<file path="src/rtl/pipe_stage_skid_reg.sv">
// Flow-controlled pipeline stage with a 2-entry skid buffer.
//
// A main entry drives the outputs; a skid entry catches the one payload that
// can arrive while the consumer is stalled. in_ready depends only on registered
// state, so no combinational ready path crosses the stage. Bubbles present an
// all-zero control payload so downstream write enables stay inert. out_data is
// left at its last value across bubbles to avoid toggling.
//
// Ports:
//   Clk, Reset           rising-edge clock, asynchronous active-high reset
//   Flush                synchronous flush, empties the stage
//   in_valid/in_ready    upstream handshake
//   in_ctrl/in_data      upstream payload
//   out_valid/out_ready  downstream handshake
//   out_ctrl/out_data    downstream payload (out_ctrl is zero when out_valid=0)
//   stall_count          saturating count of cycles with out_valid & !out_ready
module pipe_stage_skid_reg #(
  parameter int unsigned DATA_W = 32,
  parameter int unsigned CTRL_W = 8,
  parameter int unsigned CNT_W  = 16
) (
  input  logic              Clk,
  input  logic              Reset,
  input  logic              Flush,
  input  logic              in_valid,
  output logic              in_ready,
  input  logic [CTRL_W-1:0] in_ctrl,
  input  logic [DATA_W-1:0] in_data,
  output logic              out_valid,
  input  logic              out_ready,
  output logic [CTRL_W-1:0] out_ctrl,
  output logic [DATA_W-1:0] out_data,
  output logic [CNT_W-1:0]  stall_count
);

  typedef enum logic [1:0] {
    StEmpty,
    StOne,
    StFull
  } state_e;

  state_e              state_q, state_d;
  logic [CTRL_W-1:0]   main_ctrl_q, main_ctrl_d;
  logic [DATA_W-1:0]   main_data_q, main_data_d;
  logic [CTRL_W-1:0]   skid_ctrl_q, skid_ctrl_d;
  logic [DATA_W-1:0]   skid_data_q, skid_data_d;
  logic [CNT_W-1:0]    stall_q, stall_d;

  logic main_valid;
  logic skid_valid;
  logic accept;
  logic pop;

  // Valid bits of both entries are encoded by the state.
  assign main_valid = (state_q != StEmpty);
  assign skid_valid = (state_q == StFull);

  assign in_ready    = ~skid_valid;
  assign out_valid   = main_valid;
  assign out_ctrl    = main_valid ? main_ctrl_q : '0;
  assign out_data    = main_data_q;
  assign stall_count = stall_q;

  assign accept = in_valid & in_ready;
  assign pop    = out_valid & out_ready;

  always_comb begin
    state_d     = state_q;
    main_ctrl_d = main_ctrl_q;
    main_data_d = main_data_q;
    skid_ctrl_d = skid_ctrl_q;
    skid_data_d = skid_data_q;

    unique case (state_q)
      StEmpty: begin
        if (accept) begin
          main_ctrl_d = in_ctrl;
          main_data_d = in_data;
          state_d     = StOne;
        end
      end
      StOne: begin
        if (accept && pop) begin
          main_ctrl_d = in_ctrl;
          main_data_d = in_data;
        end else if (accept) begin
          skid_ctrl_d = in_ctrl;
          skid_data_d = in_data;
          state_d     = StFull;
        end else if (pop) begin
          main_ctrl_d = '0;
          state_d     = StEmpty;
        end
      end
      StFull: begin
        if (pop) begin
          main_ctrl_d = skid_ctrl_q;
          main_data_d = skid_data_q;
          skid_ctrl_d = '0;
          state_d     = StOne;
        end
      end
      default: begin
        main_ctrl_d = '0;
        skid_ctrl_d = '0;
        state_d     = StEmpty;
      end
    endcase

    // Flush wins over any transfer: a same-cycle accept is dropped, and the
    // data register keeps its last presented value rather than the dropped one.
    if (Flush) begin
      state_d     = StEmpty;
      main_ctrl_d = '0;
      main_data_d = main_data_q;
      skid_ctrl_d = '0;
    end
  end

  // Stall counter ignores Flush; only Reset clears it.
  always_comb begin
    stall_d = stall_q;
    if (out_valid && !out_ready && (stall_q != {CNT_W{1'b1}})) begin
      stall_d = stall_q + {{(CNT_W-1){1'b0}}, 1'b1};
    end
  end

  always_ff @(posedge Clk or posedge Reset) begin
    if (Reset) begin
      state_q     <= StEmpty;
      main_ctrl_q <= '0;
      main_data_q <= '0;
      skid_ctrl_q <= '0;
      skid_data_q <= '0;
      stall_q     <= '0;
    end else begin
      state_q     <= state_d;
      main_ctrl_q <= main_ctrl_d;
      main_data_q <= main_data_d;
      skid_ctrl_q <= skid_ctrl_d;
      skid_data_q <= skid_data_d;
      stall_q     <= stall_d;
    end
  end

endmodule
</file>
<file path="config.mk">
export PLATFORM = ihp-sg13g2
export DESIGN_NAME = pipe_stage_skid_reg
export DESIGN_NICKNAME = d
export VERILOG_FILES = /design/src/rtl/pipe_stage_skid_reg.sv
export SDC_FILE = /design/constraint.sdc
export NUM_CORES = 1
export LEC_CHECK = 0
export BUFFER_PORTS_ARGS = -buffer_cell sg13g2_buf_2
export CAP_MARGIN = 20
export CORE_UTILIZATION = 50
export DETAILED_ROUTE_END_ITERATION = 7
export GPL_ROUTABILITY_DRIVEN = 0
export HOLD_SLACK_MARGIN = 0.12
export PLACE_DENSITY_LB_ADDON = 0.08
export SLEW_MARGIN = 40
export SYNTH_ARGS = -nofsm -noshare
export SYNTH_HDL_FRONTEND = slang
export SYNTH_SLANG_ARGS = --single-unit
</file>
<file path="constraint.sdc">
create_clock -name Clk -period 2.2 [get_ports Clk]
set_input_delay 0.11 -clock Clk [delete_from_list [all_inputs] [get_ports Clk]]
set_output_delay 0.11 -clock Clk [all_outputs]
set_load 0.01 [all_outputs]
</file>
==> run_results.csv, run 1 <==
group,metric,value,unit
global_route,antenna_found_initial,0,
worst_setup_path,worstPathRequired,2.09,ns
layout,n_antenna_cell,0,
floorplan,tap_cells,0,
run_status,violations,"max-fanout violations",
global_route,grt_overflow_total,0,
yosys,synth_area,0.008201,mm2
power_and_ir_drop,leakagePower,425.9,nW
detailed_routing,wl_per_cell,26.16,um
floorplan,start_util,0.5149,
power_and_ir_drop,power_density,440.9,mW/mm2
clock_tree,numCtsBuffers,17,
run,cap_violations,0,
layout,layout_common_cells,"112 x mux2_1, 104 x buf_2, 98 x dfrbpq_1",
detailed_routing,avgViaCountPerCell,5.694,
yosys,synth.largest_area_cell,"dfrbpq_1",
worst_setup_path,worstReg2RegEnd,"out_data[8]$_DFFE_PP0P_",
worst_setup_path,crit_buf_inv,5,
power_and_ir_drop,combinationalPowerShare,0.134,
detailed_routing,num_vias,3143,
yosys,synth.avg_cell_area,22.78,um2
floorplan,num_rows,33,
global_route,grt_max_degree,17,
layout,syn_to_final_growth,26.70,%
run_status,status,"finished, violations left",
sta,drv_fanout,1,
worst_setup_path,critPathArrivalTime,1.55,ns
worst_setup_path,cp-end-kind,"primary output",
sta,drv_slew,0,
global_route,track_usage,0.07532,
detailed_routing,drt-total-wl,14440,um
worst_setup_path,max_stage_delay,0.22,ns
clock_tree,cts_setup_buffers,0,
yosys,ys_ff_latch,98,
detailed_routing,dr.first_iter.drc_count,91,
layout,fill_cells,750,
floorplan,die_height,163.1,um
clock_tree,post_cts_resize_count,0,
yosys,synth_ff_type,"dfrbpq_1",
yosys,synth_cell_types,26,
floorplan,dieArea,0.02659,mm2
worst_setup_path,r2r_slack,0.62,ns
power_and_ir_drop,internal_power,3.774,mW
worst_setup_path,crit_type,"reg2out",
clock_tree,ctsHtreeMaxLevel,4,
layout,fin_nets,585,
power_and_ir_drop,ir_worst_vdd,4511,uV
clock_tree,cts_tree,"built",
floorplan,die_w,163.1,um
placement,dp_hpwl,10960,um
clock_tree,clockRootBuffer,"buf_4",
yosys,yosysSeqAreaShare,0.5854,
power_and_ir_drop,seqPwrFrac,0.646,
worst_setup_path,cpMaxStageDelayCell,"nor2b_1",
yosys,synth_cells,360,
floorplan,ios,103,
layout,multi_input_area,0.003114,mm2
power_and_ir_drop,clkPwrFrac,0.220,
yosys,synth_area_leaders,"dfrbpq_1 59%, mux2_1 25%, o21ai_1 1.7%",
power_and_ir_drop,switchingPower,806.7,uW
worst_setup_path,r2r_cells,7,
clock_tree,numClockSinks,98,
placement,port-buffer-count,102,
sta,tns,0,ns
layout,final_common_cell,"mux2_1",
worst_setup_path,crit_family,"buffers and inverters",
sta,clock.fmax,604.1,MHz
worst_setup_path,rr_startpoint,"state_q[1]$_DFFE_PP0P_",
sta,setup_viol,0,
layout,seq_area,0.004801,mm2
sta,hold_viol,0,
worst_setup_path,path_cells,"buf_1, nor2b_1, inv_2, buf_1, buf_1, buf_2",
sta,finClkSkew,0.003121,ns
detailed_routing,ant_nets,0,
clock_tree,hold_buffers,44,
yosys,yosys_warnings,1,
floorplan,core-area,0.01593,mm2
worst_setup_path,crit_fanout,8,
worst_setup_path,critPathMostFrequentCell,"buf_1",
worst_hold_path,hold_class,"in2async",
sta,worst_pin_slew,0.5301,ns
clock_tree,clk_pin_slew,0.04,ns
sta,rsz0062_at_grt,"no",
global_route,grt_pass1_vias,3514,
layout,fin_area,0.01039,mm2
detailed_routing,dr.pass1.iters,4,
layout,layout-drive-gt1-share,0.2264,
yosys,synth.top_cell.area_share,0.5854,
detailed_routing,drc,0,
sta,fin_crit_sh,0.7524,
clock_tree,clk_path_buf_depth,2,
yosys,synthesis.nets,405,
global_route,grt_pass1_wl,22840,um
sta,slew_headroom,0.7886,
sta,period_minus_slack,1.655,ns
placement,placed_cell_area,0.009204,mm2
power_and_ir_drop,swShare,0.1761,
worst_setup_path,startpoint_type,"register",
clock_tree,clk_latency,0.33,ns
cells by family after synthesis:
| family | synth area share |
|---|---|
| AOI/OAI and AO/OA | 0.03890 |
| xor gates and xnor gates | 0.007080 |
| buffers and inverters | 0.03496 |
| DFF | 0.5854 |
| muxes | 0.2502 |
| and+or+nand+nor | 0.08341 |
cell type report:
class / count / share of cell area
flip-flops and latches: 98 / 0.4620
multi-input cells: 223 / 0.2996
repair buffers: 182 / 0.1837
clock buffers: 17 / 0.03772
inverters: 18 / 0.009604
clock inverters: 14 / 0.007334
Yosys cell counts, types with 4 or more instances:
library cell  count
nand4_1           4
nand3_1           7
nor2_1           12
xnor2_1           4
o21ai_1          15
nand2b_1          6
a22oi_1           8
buf_2            11
or3_1             9
nor2b_1           4
and2_1           12
mux2_1          112
a21oi_1           9
dfrbpq_1         98
inv_1            17
nand2_1           9
buf_1             8
power by group through the flow:
stage	Sequential [mW]	Clock [mW]	Combinational, mW
floorplan	3.00	0	0.312
global placement	2.99	0	0.566
detailed placement	2.99	0	0.573
CTS	2.96	1.03	0.625
global route	2.99	1.10	0.678
finish	2.96	1.01	0.615
through the flow:
| stage | power [mW] | instances | hold slack (ns) | util | setup slack [ns] |
|---|---|---|---|---|---|
| floorplan | 3.314 | 360 | 0.2323 | - | 0.1938 |
| global placement | 3.552 | 477 | 0.2977 | 0.5779 | 0.6654 |
| detailed placement | 3.562 | 477 | 0.3022 | 0.5779 | 0.5869 |
| CTS | 4.618 | 552 | 0.2953 | 0.6524 | 0.5367 |
| global route | 4.765 | 552 | 0.3029 | 0.6524 | 0.4046 |
| finish | 4.582 | 552 | 0.2837 | 0.6524 | 0.5447 |
tightest hold or removal path: stages:
cell   delay [ns]
buf_2        0.06
inv_1        0.12
buf_1        0.19
state kept, by name, indices dropped and copies added, names as in the netlist:
register and flops:
skid_data_q 32, main_ctrl_q 8, state_q 2, stall_count 16, out_data 32, skid_ctrl_q 8
how the worst max path moves through the flow:
stage | from | endpoint | cells after the start
after floorplan | Reset | main_ctrl_q[0]$_DFFE_PP0P_ | 1
after global placement | out_ready | out_data[23]$_DFFE_PP0P_ | 8
after detailed placement | out_ready | out_data[23]$_DFFE_PP0P_ | 8
after CTS | state_q[1]$_DFFE_PP0P_ | in_ready | 6
after global routing | state_q[1]$_DFFE_PP0P_ | in_ready | 6
final | state_q[1]$_DFFE_PP0P_ | in_ready | 6
metal layers:
metal / vias up / track usage / wire length (um)
Metal1: 1715 / - / -
Metal2: 1407 / 0.1856 / 7852
Metal3: 21 / 0.1223 / 6445
Metal4: 0 / 0 / 141
Metal5: - / 0 / 0
(Power assumes the default switching activity.)
==> run 2: changes to the inputs <==
Settings changed: ABC_AREA set to 1.
Clock period 2.2 ns to 1.35 ns, I/O delays scaled along.
==> run 2 against run 1 <==
  * The run ends with max-fanout violations, negative setup slack unresolved
  * Global-route usage up 1.0 points
  * Clock power grew 66%
  * Cell count increased by 43%
  * Final area increased by 8.4%
  * Worst setup slack got worse by 0.61 ns
  * Sequential cell count unchanged
  * Critical path depth grew 5
  * Clock-buffer cell count unchanged
==> run_results.csv, run 2 <==
group,metric,value,unit
global_route,grt_pass1_vias,4512,
yosys,ys_ff_latch,98,
yosys,synth_area_leaders,"dfrbpq_1 57%, a21oi_1 10%, nor2_1 9.1%",
clock_tree,numClockSinks,98,
yosys,synth_most_common_cell,"nor2_1",
yosys,yosys.area_share.simple,0.2035,
yosys,synth.top_cell.area_share,0.5656,
layout,final_common_cell,"buf_2",
power_and_ir_drop,p_total,9.527,mW
sta,drv_fanout,1,
clock_tree,ctsHtreeMaxLevel,4,
clock_tree,clk_latency,0.33,ns
worst_hold_path,hold_class,"in2reg",
yosys,yosys_warnings,1,
yosys,synth_xor_area_frac,0.01197,
placement,place_inst,703,
power_and_ir_drop,leakagePower,417.5,nW
sta,period_minus_slack,1.411,ns
layout,syn_to_final_growth,32.73,%
layout,seq_area,0.004808,mm2
placement,dp_slack,-0.04602,ns
yosys,synth_common_cells,"107 x nor2_1, 98 x dfrbpq_1, 95 x a21oi_1",
sta,hold_viol,0,
detailed_routing,drt-total-wl,16660,um
sta,rsz0062_at_grt,"yes",
floorplan,ios,103,
yosys,synth_area,0.008488,mm2
floorplan,start_util,0.5096,
sta,fin_hold_ws,0.2826,ns
yosys,synth_cell_types,22,
yosys,synth_cells,546,
detailed_routing,num_vias,4221,
global_route,grt_pass1_wl,27190,um
sta,slew_headroom,0.8848,
clock_tree,cts_tree,"built",
placement,port-buffer-count,102,
detailed_routing,wl_metal2,9510,um
sta,finClkSkew,0.003386,ns
worst_setup_path,r2r_cells,11,
global_route,track_usage,0.08528,
sta,fin_crit_sh,1.045,
global_route,grt_overflow_total,0,
detailed_routing,metal3_length,6933,um
detailed_routing,dr.pass1.iters,4,
worst_hold_path,whs_path_depth,4,
layout,layout-drive-gt1-share,0.2389,
floorplan,core-area,0.01666,mm2
floorplan,tap_cells,0,
detailed_routing,drc,0,
yosys,yosysSeqAreaShare,0.5656,
detailed_routing,metal4WireLength,219,um
clock_tree,clk_pin_slew,0.04,ns
sta,worst_pin_slew,0.2888,ns
run,cap_violations,0,
sta,drv_slew,0,
yosys,synth_ff_type,"dfrbpq_1",
yosys,synthesis.nets,591,
yosys,synth-compound-area-share,0.1456,
detailed_routing,dr.first_iter.drc_count,179,
layout,fill_cells,827,
yosys,synth.area.mux_share,0,
run_status,violations,"max-fanout violations, negative setup slack",
clock_tree,clockRootBuffer,"buf_4",
layout,n_antenna_cell,0,
layout,fin_nets,820,
worst_setup_path,crit_fanout,7,
worst_setup_path,crit_type,"reg2reg",
clock_tree,clk_path_buf_depth,2,
sta,setup_ws,-0.06092,ns
worst_setup_path,startpoint_type,"register",
yosys,synth_comb_area_leader,"simple AND/OR/NAND/NOR gates",
detailed_routing,avgViaCountPerCell,5.363,
power_and_ir_drop,power_density,845.7,mW/mm2
layout,layout_common_cells,"113 x buf_2, 104 x nor2_1, 95 x a21oi_1",
clock_tree,numCtsBuffers,17,
power_and_ir_drop,ir_worst_vdd,9032,uV
global_route,antenna_found_initial,0,
detailed_routing,routed.top_layer,"Metal4",
yosys,synth.avg_cell_area,15.55,um2
global_route,grt_max_degree,17,
run_status,status,"finished, violations left",
floorplan,die_w,165.3,um
sta,setup_viol,14,
detailed_routing,ant_nets,0,
floorplan,dieArea,0.02732,mm2
floorplan,die_height,165.3,um
worst_setup_path,critPathArrivalTime,1.63,ns
worst_setup_path,cp-end-kind,"register",
layout,multi_input_area,0.003115,mm2
floorplan,num_rows,34,
yosys,synth.largest_area_cell,"dfrbpq_1",
layout,final_cells,787,
sta,clock.fmax,708.8,MHz
detailed_routing,wl_per_cell,21.17,um
worst_setup_path,worstPathRequired,1.57,ns
placement,dp_hpwl,12380,um
[run 2: cell types whose count changed after synthesis, moves of 5 or more]
cell      change
a21oi_1      +86
and2_1       -10
buf_1        +19
buf_2        -11
inv_1        +49
mux2_1      -112
nand2_1      +24
nand2_2      +22
nand2b_1      -5
nand3_1      +21
nor2_1       +95
nor2b_1       +8
o21ai_1      +15
or3_1         -9
[run 2: path summary, 6_finish.rpt]
| check | from | end | slack, ns |
|---|---|---|---|
| setup / recovery | stall_count[1]$_DFFE_PP0P_ | stall_count[1]$_DFFE_PP0P_ | -0.06 |
| max in group asynchronous | Reset | stall_count[5]$_DFFE_PP0P_ | 0.50 |
| min in group asynchronous | Reset | stall_count[14]$_DFFE_PP0P_ | 0.37 |
| hold reg to reg | skid_data_q[19]$_DFFE_PP0P_ | skid_data_q[19]$_DFFE_PP0P_ | 0.29 |
| setup reg to reg | stall_count[1]$_DFFE_PP0P_ | stall_count[1]$_DFFE_PP0P_ | -0.06 |
| hold / removal | in_data[22] | skid_data_q[22]$_DFFE_PP0P_ | 0.28 |
[run 2: power by group]
group / internal, mW / switching (mW) / total (mW)
registers: 5.35 / 0.290 / 5.64
clock network: 0.926 / 0.751 / 1.68
logic: 1.01 / 1.20 / 2.21
[run 2: through the flow]
step / util / cell area (um2) / setup TNS [ns]
floorplan: - / 8502 / -3.465
global placement: 0.5951 / 9912 / -0.0004934
detailed placement: 0.5951 / 9912 / -0.2576
CTS: 0.6705 / 11170 / -0.2634
global route: 0.6764 / 11270 / -2.652
finish: 0.6764 / 11270 / -0.4797
[run 2: kinds of logic (layout without fill, tap and decap cells)]
logic type      Yosys count  count (layout)
flops                    98              98
buf+inv                  97             338
simple gates            211             211
compound gates          133             133
xor+xnor                  7               7
[run 2: repair_timing]
action	4_1_cts	5_1_grt
endpoints found under the hold margin	85	0
gates resized for setup	4	21
setup buffers	24	2
pin swaps	3	10
hold buffers	45	0
endpoints found under the setup margin	16	45
[run 2: final cells by class]
cell class / count / area share
timing repair buffer: 241 / 0.2224
inverter: 66 / 0.03269
clock inverter: 14 / 0.006764
clock buffer: 17 / 0.03479
sequential: 98 / 0.4268
multi-input combinational: 351 / 0.2765
[run 2: per-layer routing]
| layer | vias up | track usage |
|---|---|---|
| Metal1 | 2310 | - |
| Metal2 | 1864 | 0.2193 |
| Metal3 | 47 | 0.1312 |
| Metal4 | 0 | 0 |
| Metal5 | - | 0 |
[run 2: worst max-delay path, stage by stage, from the launching register on]
cell      delay [ns]
dfrbpq_2        0.19
nand2_2         0.06
nor3_2          0.09
nand4_1         0.17
nor3_2          0.11
nand3_1         0.13
nor3_2          0.10
nand3_1         0.14
buf_2           0.12
buf_8           0.08
nand3_1         0.05
nand2_2         0.06
==> run 3: changes to the inputs <==
Settings changed: CORE_MARGIN set to 30, PLACE_DENSITY set to 0.78, PLACE_DENSITY_LB_ADDON 0.08 to unset.
==> run 3 against run 2 <==
  * Largest cell class unchanged
  * Hold slack lost 0.13 ns
  * Largest power group unchanged
  * The run still ends with max-fanout violations, negative setup slack unresolved
  * Worst setup slack gained 0.0097 ns
  * Critical path depth rose by 1
  * Sequential cell count is the same
  * Critical path type unchanged
  * First-iteration DRC count up 21%
==> run_results.csv, run 3 (same netlist as run 2, synthesis figures left out) <==
group,metric,value,unit
worst_setup_path,worstPathRequired,1.57,ns
sta,tns,-0.6308,ns
detailed_routing,dr.pass1.iters,4,
power_and_ir_drop,power_density,853.2,mW/mm2
global_route,grt_pass1_wl,29560,um
floorplan,ios,103,
power_and_ir_drop,swShare,0.2428,
sta,setup_ws,-0.05119,ns
clock_tree,ctsHtreeMaxLevel,4,
power_and_ir_drop,internal_power,7.272,mW
sta,hold_viol,0,
floorplan,start_util,0.5096,
layout,n_antenna_cell,0,
clock_tree,clockRootBuffer,"buf_4",
sta,fin_hold_ws,0.1554,ns
power_and_ir_drop,leakagePower,410.7,nW
floorplan,die_height,190.3,um
worst_setup_path,startpoint_type,"register",
detailed_routing,metal4WireLength,230,um
detailed_routing,metal3_length,7227,um
worst_setup_path,crit_type,"reg2reg",
worst_setup_path,cp-end-kind,"register",
power_and_ir_drop,combinationalPowerShare,0.238,
detailed_routing,drc,0,
placement,dp_hpwl,14410,um
layout,fin_nets,829,
sta,clock.fmax,713.7,MHz
worst_setup_path,critPathArrivalTime,1.62,ns
placement,port-buffer-count,102,
floorplan,core-area,0.01666,mm2
sta,finClkSkew,0.003612,ns
clock_tree,clk_path_buf_depth,2,
global_route,track_usage,0.07007,
worst_hold_path,hold_class,"in2reg",
run_status,status,"finished, violations left",
global_route,grt_pass1_vias,4507,
detailed_routing,avgViaCountPerCell,5.386,
sta,drv_fanout,1,
power_and_ir_drop,clkPwrFrac,0.174,
run,cap_violations,0,
power_and_ir_drop,ir_worst_vdd,19760,uV
sta,period_minus_slack,1.401,ns
detailed_routing,drt-total-wl,18620,um
global_route,antenna_found_initial,0,
global_route,grt_overflow_total,0,
floorplan,die_w,190.3,um
global_route,grt_max_degree,17,
layout,fill_cells,834,
detailed_routing,ant_nets,0,
clock_tree,cts_tree,"built",
clock_tree,numClockSinks,98,
sta,fin_crit_sh,1.038,
floorplan,dieArea,0.03621,mm2
power_and_ir_drop,seqPwrFrac,0.587,
detailed_routing,wl_metal2,11160,um
layout,final_common_cell,"buf_2",
clock_tree,numCtsBuffers,17,
clock_tree,clk_latency,0.33,ns
power_and_ir_drop,switchingPower,2.332,mW
clock_tree,clk_pin_slew,0.04,ns
detailed_routing,num_vias,4287,
sta,worst_pin_slew,0.2888,ns
layout,layout-drive-gt1-share,0.2274,
run_status,violations,"max-fanout violations, negative setup slack",
sta,drv_slew,0,
layout,syn_to_final_growth,32.62,%
floorplan,num_rows,34,
detailed_routing,wl_per_cell,23.39,um
detailed_routing,dr.first_iter.drc_count,217,
floorplan,tap_cells,0,
layout,layout_common_cells,"118 x buf_2, 104 x nor2_1, 95 x a21oi_1",
sta,setup_viol,16,
sta,slew_headroom,0.8848,
worst_setup_path,crit_fanout,5,
sta,rsz0062_at_grt,"yes",
[run 3: power groups by stage]
stage	Sequential [mW]	Combinational [mW]	Clock (mW)
floorplan	5.75	1.05	0
global placement	5.65	2.06	0
detailed placement	5.68	2.14	0
CTS	5.64	2.26	1.72
global route	5.70	2.57	1.82
finish	5.64	2.29	1.68
[run 3: path summary, 6_finish.rpt]
| kind | from | endpoint | slack (ns) | cells past startpoint |
|---|---|---|---|---|
| hold / removal | out_ready | state_q[0]$_DFFE_PP0P_ | 0.16 | 6 |
| setup reg to reg | stall_count[1]$_DFFE_PP0P_ | stall_count[7]$_DFFE_PP0P_ | -0.05 | 12 |
| min in group asynchronous | Reset | skid_data_q[26]$_DFFE_PP0P_ | 0.36 | 3 |
| setup / recovery | stall_count[1]$_DFFE_PP0P_ | stall_count[7]$_DFFE_PP0P_ | -0.05 | 12 |
| hold reg to reg | skid_data_q[30]$_DFFE_PP0P_ | skid_data_q[30]$_DFFE_PP0P_ | 0.29 | 2 |
| max in group asynchronous | Reset | main_ctrl_q[6]$_DFFE_PP0P_ | 0.42 | 6 |
[run 3: routing by layer]
layer,track usage,vias to the layer above,share of wire
Metal1,-,2319,-
Metal2,0.1939,1918,0.60
Metal3,0.09732,50,0.39
Metal4,0,0,0.012
Metal5,0,-,0
[run 3: layout make-up]
class | count | area (um2) | area share
Clock buffer | 17 | 391.9 | 0.03482
Multi-Input combinational cell | 351 | 3086 | 0.2742
Sequential cell | 98 | 4808 | 0.4271
Clock inverter | 14 | 76.20 | 0.006770
Inverter | 66 | 364.7 | 0.03240
Timing Repair Buffer | 250 | 2529 | 0.2247
[run 3: critical path, cell delays in order, from the launching register on]
cell	delay (ns)
dfrbpq_2	0.19
nand2_2	0.06
nor3_2	0.08
nand4_1	0.11
buf_2	0.11
nor3_2	0.08
nand3_1	0.11
nor3_2	0.10
nand3_1	0.14
buf_4	0.13
buf_4	0.09
nand3_1	0.05
nand2_2	0.05
[run 3: timing repair]
item / CTS / global route
pin swaps: 7 / 8
resized for setup: 7 / 12
endpoints found under the hold margin: 87 / 0
hold buffers: 44 / 0
setup buffers: 9 / 5
endpoints found under the setup margin: 17 / 55
[run 3: stage by stage]
stage | cell area [um2] | util | total power [mW] | std cells | setup slack [ns]
floorplan | 8502 | - | 6.795 | 546 | -0.2563
global placement | 9881 | 0.5932 | 7.701 | 707 | 0.01659
detailed placement | 9881 | 0.5932 | 7.814 | 707 | -0.1046
CTS | 11170 | 0.6708 | 9.612 | 791 | -0.05644
global route | 11260 | 0.6758 | 10.10 | 796 | -0.1734
finish | 11260 | 0.6758 | 9.605 | 796 | -0.05119
